==> config.mk <==
export PLATFORM = ihp-sg13g2
export DESIGN_NAME = regfile_read_arbiter
export DESIGN_NICKNAME = d
export VERILOG_FILES = /design/src/rtl/regfile_read_arbiter.sv
export SDC_FILE = /design/constraint.sdc
export NUM_CORES = 1
export LEC_CHECK = 0
export BUFFER_PORTS_ARGS = -buffer_cell sg13g2_buf_2
export CAP_MARGIN = 20
export CORE_MARGIN = 30
export CORE_UTILIZATION = 43
export DETAILED_ROUTE_END_ITERATION = 7
export PLACE_DENSITY_LB_ADDON = 0.2
export SLEW_MARGIN = 20
export SYNTH_ARGS = -nofsm -noshare
export SYNTH_HDL_FRONTEND = slang
export SYNTH_SLANG_ARGS = --single-unit
==> constraint.sdc <==
create_clock -name clk -period 1.4 [get_ports clk]
set_input_delay 0.28 -clock clk [delete_from_list [all_inputs] [get_ports clk]]
set_output_delay 0.28 -clock clk [all_outputs]
set_load 0.02 [all_outputs]
==> src/rtl/regfile_read_arbiter.sv <==
`default_nettype none
// ============================================================================
// Module   : regfile_read_arbiter
// Purpose  : Shares the register file's single read mux among NUM_REQ
//            requesters. Round-robin arbitration with valid/ready handshakes;
//            the granted address drives the mux select and the mux output is
//            captured into a one-entry response slot tagged with the ID of
//            the requester that was served.
// Ports    : clk, reset       - clock (rising edge), async active-high reset
//            req_valid/ready  - per-requester handshake (ready is one-hot)
//            req_addr         - packed addresses, requester i at [i*ADDR_W +: ADDR_W]
//            mux_sel/mux_data - select to, and data from, the register read mux
//            rsp_valid/ready  - response slot handshake
//            rsp_id/rsp_data  - requester index and read data of the response
// Revision : 1.0 - initial release
// ============================================================================
module regfile_read_arbiter #(
    parameter int NUM_REQ  = 4,
    parameter int ADDR_W   = 5,
    parameter int DATA_W   = 32,
    parameter int ZERO_REG = 1,
    localparam int ID_W    = $clog2(NUM_REQ)
) (
    input  logic                      clk,
    input  logic                      reset,
    input  logic [NUM_REQ-1:0]        req_valid,
    input  logic [NUM_REQ*ADDR_W-1:0] req_addr,
    output logic [NUM_REQ-1:0]        req_ready,
    output logic [ADDR_W-1:0]         mux_sel,
    input  logic [DATA_W-1:0]         mux_data,
    output logic                      rsp_valid,
    output logic [ID_W-1:0]           rsp_id,
    output logic [DATA_W-1:0]         rsp_data,
    input  logic                      rsp_ready
);

    typedef enum logic [0:0] {
        EMPTY = 1'b0,
        FULL  = 1'b1
    } slot_t;

    slot_t             state;
    slot_t             state_nxt;
    logic [ID_W-1:0]   rr_ptr;
    logic [ID_W-1:0]   winner;
    logic              any_valid;
    logic              can_accept;
    logic              accept;
    logic              addr_is_zero_reg;
    int                idx;

    // Round-robin scan starting at rr_ptr; the first valid requester wins.
    always_comb begin
        any_valid = 1'b0;
        winner    = '0;
        idx       = 0;
        for (int k = 0; k < NUM_REQ; k++) begin
            idx = int'(rr_ptr) + k;
            if (idx >= NUM_REQ) begin
                idx = idx - NUM_REQ;
            end
            if (!any_valid && req_valid[idx[ID_W-1:0]]) begin
                any_valid = 1'b1;
                winner    = idx[ID_W-1:0];
            end
        end
    end

    // The slot can take a new entry when empty or when it drains this cycle.
    assign can_accept = (state == EMPTY) || rsp_ready;
    assign accept     = any_valid && can_accept;

    // Select is driven even when the grant is blocked so mux_data has already
    // settled by the cycle in which acceptance finally happens.
    assign mux_sel = any_valid ? req_addr[winner*ADDR_W +: ADDR_W] : '0;

    assign addr_is_zero_reg = (ZERO_REG != 0) && (mux_sel == {ADDR_W{1'b1}});

    always_comb begin
        req_ready = '0;
        if (accept) begin
            req_ready[winner] = 1'b1;
        end
    end

    // Slot FSM: next-state logic.
    always_comb begin
        state_nxt = state;
        case (state)
            EMPTY: begin
                if (any_valid) begin
                    state_nxt = FULL;
                end
            end
            FULL: begin
                if (rsp_ready) begin
                    state_nxt = any_valid ? FULL : EMPTY;
                end
            end
            default: state_nxt = EMPTY;
        endcase
    end

    always_ff @(posedge clk or posedge reset) begin
        if (reset) begin
            state <= EMPTY;
        end else begin
            state <= state_nxt;
        end
    end

    // Response payload and round-robin pointer move only on an accept.
    always_ff @(posedge clk or posedge reset) begin
        if (reset) begin
            rsp_id   <= '0;
            rsp_data <= '0;
            rr_ptr   <= '0;
        end else if (accept) begin
            rsp_id   <= winner;
            rsp_data <= addr_is_zero_reg ? '0 : mux_data;
            rr_ptr   <= (winner == ID_W'(NUM_REQ - 1)) ? '0 : winner + 1'b1;
        end
    end

    // Registered-only path: rsp_valid never depends on rsp_ready combinationally.
    assign rsp_valid = (state == FULL);

endmodule
`default_nettype wire

* Yosys cells after proc, flatten, opt, wreduce, memory -nomap -nowiden
Cells that the tools add are included.
Word-level totals: register bits after elaboration 37, bits of input ports 59, output and inout bits 44, logic and storage cells 65
Cells by class: $add $sub $neg 8, $mul 1, magnitude comparators 10, eq/ne operators 2, shift operators 1, multiplexer cells 29, bitwise operators 1, reduce and logical (&&, ||, !) cells 9
Operators with widths (count):
- 2-to-1 mux 32 bit | 1
- indexed part select 20 x 6 -> 5 bit | 1
- 2-to-1 mux 2 bit | 9
- less-than comparator 2 x 3 -> 1 bit (second input constant) | 5
- 2-to-1 mux 1 bit | 11
- greater-or-equal comparator 3 bit (second input constant) | 3
- binary-select mux 1 bit (select 2 bit) | 4
- subtractor 2 x 1 -> 2 bit (second input constant) | 4
- adder 2 x 2 -> 3 bit (second input constant) | 2
- == test 5 bit (second input constant) | 1
- logical AND 1 bit | 5
- multiplier 2 x 3 -> 5 bit (second input constant) | 1
- 2-to-1 mux 5 bit | 1
- 2-to-1 mux 4 bit | 1
- adder 2 x 1 -> 3 bit (second input constant) | 1
- greater-or-equal comparator 2 x 3 -> 1 bit (second input constant) | 1
- zero test 1 bit | 3
- adder 2 x 1 -> 2 bit (second input constant) | 1
- demux 1 bit (select 2 bit) | 1
- == test 2 bit (second input constant) | 1
- greater-or-equal comparator 2 x 1 -> 1 bit (second input constant) | 1
- one-hot mux 1 bit (2 select lines) | 1
- logical OR 1 bit | 1
- NOT 1 bit | 1

* Logic depth before layout (Yosys ltp)
Gate-level depths: netlist of run 1.
depth in word-level cells 19, mapped depth 9, mapped depth without buffers 6

* Worst setup path after synthesis of run 1
Ideal clock, no wire load.
kind input-to-reg, from input req_valid[0], to register rsp_data[0], setup time 0.127 ns, arrival time 1.271 ns, data required time 1.273 ns, setup slack 0.002 ns, stages 8, path buffers 3, path through mux2_1 a221oi_1 buf_8 mux4_1 and2_1 buf_2 buf_2 a22oi_1
Between the ends: cells in the longest elaborated chain, start to end 17, elaborated cells on any way between the ends 28, those cells by class mul (1); eq/ne (1); shift (1); mux (18); reduce/logical (7)
Ends and longest elaborated chain:
- from (decl) | RTL line 26 | input logic [NUM_REQ-1:0] req_valid,
- binary-select mux 1 bit (select 2 bit) | RTL line 62 | if (!any_valid && req_valid[idx[ID_W-1:0]]) begin
- 2-to-1 mux 1 bit (not written as such) | RTL line 62
- 2-to-1 mux 1 bit | RTL line 62
- zero test 1 bit | RTL line 62
- logical AND 1 bit | RTL line 62
- 2-to-1 mux 1 bit | RTL line 62
- zero test 1 bit | RTL line 62
- logical AND 1 bit | RTL line 62
- 2-to-1 mux 1 bit | RTL line 62
- zero test 1 bit | RTL line 62
- logical AND 1 bit | RTL line 62
- 2-to-1 mux 2 bit | RTL line 62
- multiplier 2 x 3 -> 5 bit | RTL line 75 | assign mux_sel = any_valid ? req_addr[winner*ADDR_W +: ADDR_W] : '0;
- indexed part select 20 x 6 -> 5 bit | RTL line 75
- 2-to-1 mux 5 bit | RTL line 75
- == test 5 bit | RTL line 77 | assign addr_is_zero_reg = (ZERO_REG != 0) && (mux_sel == {ADDR_W{1'b1}});
- 2-to-1 mux 32 bit | RTL line 120 | rsp_data <= addr_is_zero_reg ? '0 : mux_data;
- to (signal assigned) | RTL line 120
- to (decl) | RTL line 33 | output logic [DATA_W-1:0] rsp_data,
Parallel ways exist; a longest one is shown, timed or not. The select of a mux whose other input is x is not followed. A chain may end at the register's enable or synchronous reset.

* Worst setup path in the final report of run 1
from register rr_ptr[1], to output mux_sel[1]
Between the ends: cells in the longest elaborated chain, start to end 17, elaborated cells on any way between the ends 40, those cells by class add/sub (7); mul (1); order compare (4); shift (1); mux (21); reduce/logical (6)
Ends and longest elaborated chain:
- from (decl) | RTL line 44 | logic [ID_W-1:0] rr_ptr;
- from (signal assigned) | RTL line 121 | rr_ptr <= (winner == ID_W'(NUM_REQ - 1)) ? '0 : winner + 1'b1;
- parallel branches: the longest is 16 deep, another holds adder 2 x 1 -> 3 bit
- 2-to-1 mux 5 bit * | RTL line 75
- to (decl) | RTL line 29 | output logic [ADDR_W-1:0] mux_sel,
Mark *: on every way between the ends. The select of a mux whose other input is x is not followed.

==> flow_summary.toml, run 1 <==
[outcome]
status = "finished with violations"
violations = "setup timing"

[hold_path]
holdPathEnd = "rsp_data[12]"
hp-class = "primary input to register"
hold_depth = 3
hold_start = "mux_data[12]"

[critical_path]
required_ps = 1120
startpoint_type = "register"
rr_startpoint = "rr_ptr[1]"
r2r-end = "rsp_data[10]"
slowest_stage = "mux4_1"
end_kind = "output pin"
crit_fanout = 4
r2r.worst_path.cells = 10
r2r_slack_ps = -150
path_buf_inv = 2
crit_chain = "mux2_1 > a221oi_1 > buf_4 > mux4_1 > nor2b_1 > buf_2"
cp.arrival_ps = 1360
crit_family = "multiplexers"
worstSetupPathType = "register to output pin"
critical-path-max-stage-delay_ps = 230

[synth]
avgSynthCellArea_um2 = 17.9
ys_seq_area_frac = 0.522
netlist_instances = 194
ys_warn_count = 1
synth_cell_type_count = 23
synth_seq_cells = 37
syn-num-nets = 253
synth_area_mm2 = 0.00347

[floorplanning]
rows = 23
dieArea_mm2 = 0.0225
io_pins = 103
tap_cells = 0
dieWidth_um = 150
dieHeight_um = 150
core_mm2 = 0.00776
start_util = 0.448

[detailed_routing]
metal2_length_mm = 5.69
dr.pass1.iters = 4
route.detailed.drc = 0
routed.top_layer = "Metal4"
vias = 1840
wl_mm = 9.77
antenna_left = 0
metal3_length_mm = 4.05
first_iter_violations = 110
wl_metal4_um = 26
wl_per_cell_um = 28.4
via_per_inst = 5.35

[pwr]
p_sw_frac = 0.247
combPwrFrac = 0.327
ir_drop_uv = 8950
p_switching_w = 0.000791
p_leak_nw = 215
p_per_area_mw_per_mm2 = 643
p_int_w = 0.00241
p_total_w = 0.00320
clock_power_share = 0.149
power_frac_seq = 0.524

[finish]
drive_above_1_share = 0.422
layout_commonest_cell = "buf_2"
num_antenna_cells = 0
layout.nets = 402
fill_cells = 399
regArea_mm2 = 0.00181
final_cell_mix = "buf_2 (113), nand2_1 (66), dfrbpq_1 (36), a22oi_1 (32), buf_1 (27)"
multi_input_area_mm2 = 0.00136
syn_to_final_growth_pct = 43.2
final_util = 0.641
fin_area_mm2 = 0.00498

[clock_network]
clkLatencyLatePin_ps = 220
htreeDepth = 3
cts_root_buffer = "buf_4"
cts_tree = "built"
clock_path_buffers = 2
cts_sinks = 37
clk_pin_slew_worst_paths_ps = 40
cts_inserted_buffers = 9

[place]
place.gp.congestion = 0.553
port_buffers = 102
dpl.hpwl_mm = 8.21
placed_area_mm2 = 0.00460

[timing]
maxSlewViolCount = 0
slew_headroom = 0.891
final_hold_viol_count = 0
setup_ws_ps = -245
rsz0062_at_grt = "true"
fin_skew_ps = 3.73
tightest_slew_ps = 274
fmaxAchievable_mhz = 608
fin_crit_sh = 1.17
drv_fanout = 0
setup_viol_count_final = 41
fin_crit_ps = 1640

[global_route]
grt_overflow = 0
groute.usage.overall = 0.0590
grt_max_degree = 9
antenna_found_initial = 0
grt_pass1_vias = 1989
grt_pass1_wl_mm = 14.0

[run]
maxCapViolations = 0
## routing by layer
layer / global-route usage / up-vias
Metal4: 0 / 0
Metal1: - / 1002
Metal5: 0 / -
Metal3: 0.0909 / 10
Metal2: 0.152 / 828
## registers in the layout (all words and copies together) (netlist names)
name / flops
rsp_id: 2
rr_ptr: 2
rsp_valid: 1
rsp_data: 32
## per-stage QoR
stage               setup TNS [ps]  setup slack (ps)  std cells  hold WS, ps
floorplan                        0              1.93        194          299
global placement             -5380              -170        323          273
detailed placement           -6590              -211        323          280
CTS                          -3030              -234        344          214
global route                -10280              -349        344          198
finish                       -6060              -245        344          224
## worst min-delay path, stage by stage
cell	delay (ps)
buf_2	60
nand2_1	30
a22oi_1	50
## cells in the mapped netlist
master,number,share of area
a21oi_1,2,0.0052
a221oi_1,2,0.0084
a22oi_1,32,0.10
and2_1,1,0.0026
and4_1,1,0.0042
buf_1,8,0.017
buf_16,3,0.039
buf_2,4,0.010
buf_4,1,0.0042
buf_8,2,0.014
dfrbpq_1,37,0.52
inv_1,6,0.0094
mux2_1,2,0.010
mux4_1,5,0.055
nand2_1,68,0.14
nand2b_1,3,0.0078
nor2_1,2,0.0042
nor2b_1,8,0.021
nor3_1,1,0.0026
nor4_1,1,0.0031
nor4_2,1,0.0063
o21ai_1,3,0.0078
xnor2_1,1,0.0042
## worst max-delay path by stage
stage | start | endpoint | slack (ps) | cells past startpoint
final | rr_ptr[1] | mux_sel[1] | -240 | 6
after global routing | rr_ptr[1] | mux_sel[3] | -350 | 8
after CTS | rr_ptr[1] | mux_sel[4] | -230 | 6
after detailed placement | req_valid[2] | rsp_data[25] | -210 | 10
after global placement | req_valid[2] | rsp_data[15] | -170 | 10
after floorplan | req_valid[0] | rsp_data[0] | 2 | 8
## power groups by stage
stage               clock [W]  combinational (W)  sequential [W]
floorplan                   0           0.000508         0.00176
global placement            0           0.000939         0.00169
detailed placement          0           0.000947         0.00169
CTS                  0.000488           0.000991         0.00168
global route         0.000528            0.00112         0.00169
finish               0.000476            0.00105         0.00168
## cells by family (layout without fill, tap and decap cells)
family / Yosys count / after routing / share of synthesized area
AOI/OAI and AO/OA: 39 / 39 / 0.121
DFF: 37 / 37 / 0.522
and+or+nand+nor: 86 / 86 / 0.194
muxes: 7 / 7 / 0.0653
xor gates and xnor gates: 1 / 1 / 0.00418
buffers and inverters: 24 / 174 / 0.0935
## repair_timing
item,in CTS,in global routing
gates resized for setup,7,19
pin swaps,3,36
setup buffers,9,4
hold buffers,0,0
endpoints found under the setup margin,41,41
## final cells by class
type / count / area share
flip-flops and latches: 37 / 0.365
repair buffers: 156 / 0.325
multi-input cells: 133 / 0.274
clock buffers: 9 / 0.0263
inverters: 6 / 0.00656
clock inverters: 3 / 0.00328
Power figures use the tool's default switching activity.
==> run 2, diff against run 1 <==
==> constraint.sdc (replaced) <==
create_clock -name clk -period 1.4 [get_ports clk]
set_input_delay 0.14 -clock clk [delete_from_list [all_inputs] [get_ports clk]]
set_output_delay 0.14 -clock clk [all_outputs]
set_load 0.02 [all_outputs]
==> run 2 against run 1 <==
The flow still finishes with violations (setup timing). First-iteration DRC count shrank 27%. Clock skew grew 3.8 ps. Sequential share of layout area shrank 0.070 points. Routed wire length grew 4.3%. Sequential power is essentially flat. Setup slack gained 130 ps. Count of clock-buffer cells in the layout is the same. Combinational power is essentially flat. Sequential cell count is the same. Final area grew 0.29%. Critical path depth grew 1. Die area is the same.
==> flow_summary.toml, run 2 (synthesized netlist as in run 1, its figures left out) <==
[outcome]
status = "finished with violations"
violations = "setup timing"

[critical_path]
endpoint = "mux_sel[1]"
critical-path-max-stage-delay_ps = 230
cp.arrival_ps = 1370
r2r.worst_path.cells = 9
crit_family = "multiplexers"
path_depth = 7
path_buf_inv = 3
crit_fanout = 5
r2r-end = "rsp_data[17]"
r2r_slack_ps = -100
rr_startpoint = "rr_ptr[1]"
end_kind = "output pin"
required_ps = 1260
crit_path_start = "rr_ptr[1]"
worstSetupPathType = "register to output pin"
slowest_stage = "mux4_1"
startpoint_type = "register"
crit_chain = "mux2_1 > a221oi_1 > buf_8 > mux4_1 > buf_1 > nor2b_1 > buf_2"

[detailed_routing]
metal3_length_mm = 4.04
wl_metal4_um = 185
dr.pass1.iters = 4
metal2_length_mm = 5.96
route.detailed.drc = 0
wl_per_cell_um = 29.4
antenna_left = 0
first_iter_violations = 80
vias = 1866
wl_mm = 10.2
via_per_inst = 5.39

[global_route]
grt_pass1_wl_mm = 14.4
grt_overflow = 0
grt_pass1_vias = 1959
grt_max_degree = 9
groute.usage.overall = 0.0612
antenna_found_initial = 0

[clock_network]
clk_pin_slew_worst_paths_ps = 40
clkLatencyLatePin_ps = 230
cts_root_buffer = "buf_4"
htreeDepth = 3
cts_sinks = 37
cts_tree = "built"
clock_path_buffers = 2
cts_inserted_buffers = 9

[pwr]
ir_drop_uv = 7950
p_sw_frac = 0.251
p_per_area_mw_per_mm2 = 651
p_int_w = 0.00243
p_leak_nw = 212
power_frac_seq = 0.517
clock_power_share = 0.150
combPwrFrac = 0.334
p_switching_w = 0.000814

[timing]
setup_ws_ps = -114
tightest_slew_ps = 246
setup_viol_count_final = 40
tns_ps = -2650
maxSlewViolCount = 0
slew_headroom = 0.902
drv_fanout = 0
final_hold_viol_count = 0
fin_crit_ps = 1510
fin_crit_sh = 1.08
fmaxAchievable_mhz = 661
rsz0062_at_grt = "true"
fin_skew_ps = 7.56

[finish]
num_antenna_cells = 0
final_util = 0.643
top_register = "rsp_data"
multi_input_area_mm2 = 0.00137
fill_cells = 407
reg_top3 = "rsp_data (32), rr_ptr (2), rsp_id (2)"
layout.nets = 404
drive_above_1_share = 0.405
syn_to_final_growth_pct = 43.6
regArea_mm2 = 0.00182
largest_reg_flops = 32
final_cell_mix = "buf_2 (105), nand2_1 (66), buf_1 (38), dfrbpq_1 (35), a22oi_1 (32)"
layout_commonest_cell = "buf_2"

[floorplanning]
dieArea_mm2 = 0.0225
dieWidth_um = 150
dieHeight_um = 150
start_util = 0.448
core_mm2 = 0.00776
tap_cells = 0
io_pins = 103
rows = 23

[place]
pre_cts_ws_ps = -166
place.gp.congestion = 0.561
port_buffers = 102
dpl.hpwl_mm = 8.46

[run]
maxCapViolations = 0

[hold_path]
hp-class = "primary input to register"
## run 2: final cells by class
cell class / count / area share
repair buffers: 158 / 0.325
flip-flops and latches: 37 / 0.364
multi-input cells: 133 / 0.275
inverters: 6 / 0.00655
clock inverters: 3 / 0.00327
clock buffers: 9 / 0.0262
## run 2: worst reg2reg max path, stage by stage (launching register included)
cell	delay, ps
dfrbpq_2	200
nand2_2	60
a221oi_1	240
nor2_2	110
buf_8	100
mux4_1	200
and4_1	180
buf_8	110
buf_16	90
a22oi_1	80
## run 2: metrics by stage
| step | power, W | instances | hold slack [ps] | area (um^2) |
|---|---|---|---|---|
| after floorplan | 0.00227 | 194 | 244 | 3470 |
| after global routing | 0.00339 | 346 | 62.8 | 4990 |
| final | 0.00325 | 346 | 76.5 | 4990 |
| after global placement | 0.00262 | 321 | 275 | 4570 |
| after detailed placement | 0.00264 | 321 | 278 | 4570 |
| after CTS | 0.00317 | 345 | 68.3 | 4840 |
## run 2: routing by layer
| metal | vias up | global-route usage | part of all wire |
|---|---|---|---|
| Metal1 | 1009 | - | - |
| Metal2 | 832 | 0.165 | 0.59 |
| Metal4 | 0 | 0.00123 | 0.018 |
| Metal5 | - | 0 | 0 |
| Metal3 | 25 | 0.0877 | 0.40 |
## run 2: how the worst min path moves through the flow
stage,startpoint,endpoint,slack [ps],depth (start not counted)
6_report,mux_data[3],rsp_data[3],80,3
4_1_cts,mux_data[29],rsp_data[29],70,3
5_1_grt,mux_data[19],rsp_data[19],60,3
2_1_floorplan,mux_data[0],rsp_data[0],240,2
3_5_place_dp,rsp_data[12],rsp_data[12],280,2
3_3_place_gp,rsp_data[12],rsp_data[12],270,2
## run 2: what timing repair did
item                                    CTS  global route
hold buffers                              0             0
endpoints found under the setup margin   39            42
gates resized for setup                   9            15
pin swaps                                 4            33
setup buffers                            12             5
## run 2: power groups by stage
stage | logic, W | registers, W | clock network [W]
2_1_floorplan | 0.000508 | 0.00176 | 0
3_3_place_gp | 0.000935 | 0.00168 | 0
3_5_place_dp | 0.000952 | 0.00169 | 0
4_1_cts | 0.00100 | 0.00168 | 0.000495
5_1_grt | 0.00116 | 0.00169 | 0.000533
6_report | 0.00108 | 0.00168 | 0.000487
==> run 3, diff against run 2 <==
--- a/config.mk
+++ b/config.mk
@@ -15,3 +15,4 @@
 export SYNTH_ARGS = -nofsm -noshare
 export SYNTH_HDL_FRONTEND = slang
 export SYNTH_SLANG_ARGS = --single-unit
+export TNS_END_PERCENT = 1
==> run 3 against run 2 <==
The flow still finishes with violations (setup timing). Core utilization fell by 2.8 points. Register-to-register slack better by 20 ps. Combinational power decreased by 9%. Die area unchanged.
==> flow_summary.toml, run 3 (synthesized netlist as in run 1, its figures left out) <==
[floorplanning]
core_mm2 = 0.00776
dieArea_mm2 = 0.0225
start_util = 0.448
dieWidth_um = 150
dieHeight_um = 150
rows = 23
tap_cells = 0
io_pins = 103

[run]
maxCapViolations = 0

[timing]
rsz0062_at_grt = "true"
final_hold_viol_count = 0
fmaxAchievable_mhz = 660
maxSlewViolCount = 0
fin_crit_ps = 1520
fin_crit_sh = 1.08
tightest_slew_ps = 243
setup_viol_count_final = 37
setup_ws_ps = -115
drv_fanout = 0
slew_headroom = 0.903
tns_ps = -2290
fin_skew_ps = 5.29

[finish]
num_antenna_cells = 0
top_register = "rsp_data"
reg_top3 = "rsp_data (32), rr_ptr (2), rsp_id (2)"
fin_area_mm2 = 0.00478
syn_to_final_growth_pct = 37.4
layout.nets = 393
fin_cells = 335
drive_above_1_share = 0.400
final_cell_mix = "buf_2 (105), nand2_1 (66), dfrbpq_1 (35), a22oi_1 (32), buf_1 (30)"
final_util = 0.615
layout_commonest_cell = "buf_2"
largest_reg_flops = 32

[global_route]
groute.usage.overall = 0.0602
antenna_found_initial = 0
grt_max_degree = 9
grt_pass1_wl_mm = 14.2
grt_pass1_vias = 1904
grt_overflow = 0

[clock_network]
cts_tree = "built"
cts_sinks = 37
cts_root_buffer = "buf_4"
clk_pin_slew_worst_paths_ps = 40
clock_path_buffers = 2
clkLatencyLatePin_ps = 230
postCtsHoldBufs = 0
cts_inserted_buffers = 9
htreeDepth = 3

[detailed_routing]
wl_mm = 9.87
wl_per_cell_um = 29.5
dr.pass1.iters = 4
first_iter_violations = 77
vias = 1824
route.detailed.drc = 0
antenna_left = 0
via_per_inst = 5.44

[pwr]
p_per_area_mw_per_mm2 = 657
p_int_w = 0.00236
clock_power_share = 0.153
p_leak_nw = 220
ir_drop_uv = 7850
p_sw_frac = 0.248
p_switching_w = 0.000779
power_frac_seq = 0.534
combPwrFrac = 0.312

[critical_path]
crit_fanout = 6
rr_startpoint = "rr_ptr[1]"
crit_path_start = "rr_ptr[1]"
r2r-end = "rsp_data[4]"
startpoint_type = "register"
worstSetupPathType = "register to output pin"
required_ps = 1260
end_kind = "output pin"
r2r.worst_path.cells = 9
endpoint = "mux_sel[1]"
r2r_slack_ps = -80
cp.arrival_ps = 1380

[hold_path]
hold_start = "mux_data[29]"
hp-class = "primary input to register"

[outcome]
status = "finished with violations"
violations = "setup timing"

[place]
dp_cells = 321
place.gp.congestion = 0.561
port_buffers = 102
placed_area_mm2 = 0.00457
dpl.hpwl_mm = 8.46
pre_cts_ws_ps = -166
==> run 3: worst min path at each step <==
stage	to	slack (ps)	depth (start not counted)
after detailed placement	rsp_data[12]	280	2
after CTS	rsp_data[29]	70	3
final	rsp_data[29]	80	3
after global placement	rsp_data[12]	270	2
after global routing	rsp_data[19]	60	3
after floorplan	rsp_data[0]	240	2
==> run 3: metrics by stage <==
stage	total power [W]	hold WS [ps]
floorplan	0.00227	244
global placement	0.00262	275
detailed placement	0.00264	278
CTS	0.00314	68.3
global route	0.00328	62.8
finish	0.00314	80.6
==> run 3: power groups by stage <==
stage	clock network, W	logic, W	registers [W]
after detailed placement	0	0.000952	0.00169
after CTS	0.000495	0.000969	0.00168
after global placement	0	0.000935	0.00168
after global routing	0.000529	0.00106	0.00169
final	0.000481	0.000979	0.00168
after floorplan	0	0.000508	0.00176
==> run 3: critical path, stage by stage, from the launching register on <==
cell and delay, ps:
dfrbpq_2 200, mux2_1 160, a221oi_1 190, buf_8 140
mux4_1 230, buf_1 70, nor2b_1 70, buf_2 100
==> run 3: cell type report <==
cell class	instances	area, um^2
clock buffer	9	131
clock inverter	3	16.3
fill	424	2990
inverter	6	32.7
multi-input combinational	133	1350
sequential	37	1820
timing repair buffer	147	1430
==> run 3: per-layer routing <==
layer,vias to the layer above,routed length (um),track usage
Metal5,-,0,0
Metal1,987,-,-
Metal4,0,162,0.00123
Metal3,20,3960,0.0869
Metal2,817,5750,0.161
==> run 3: timing repair <==
action | 4_1_cts | 5_1_grt
setup endpoints to repair | 39 | 40
gates resized for setup | 6 | 5
setup buffers | 1 | 1
pin swaps | 3 | 8
endpoints found under the hold margin | 0 | 0
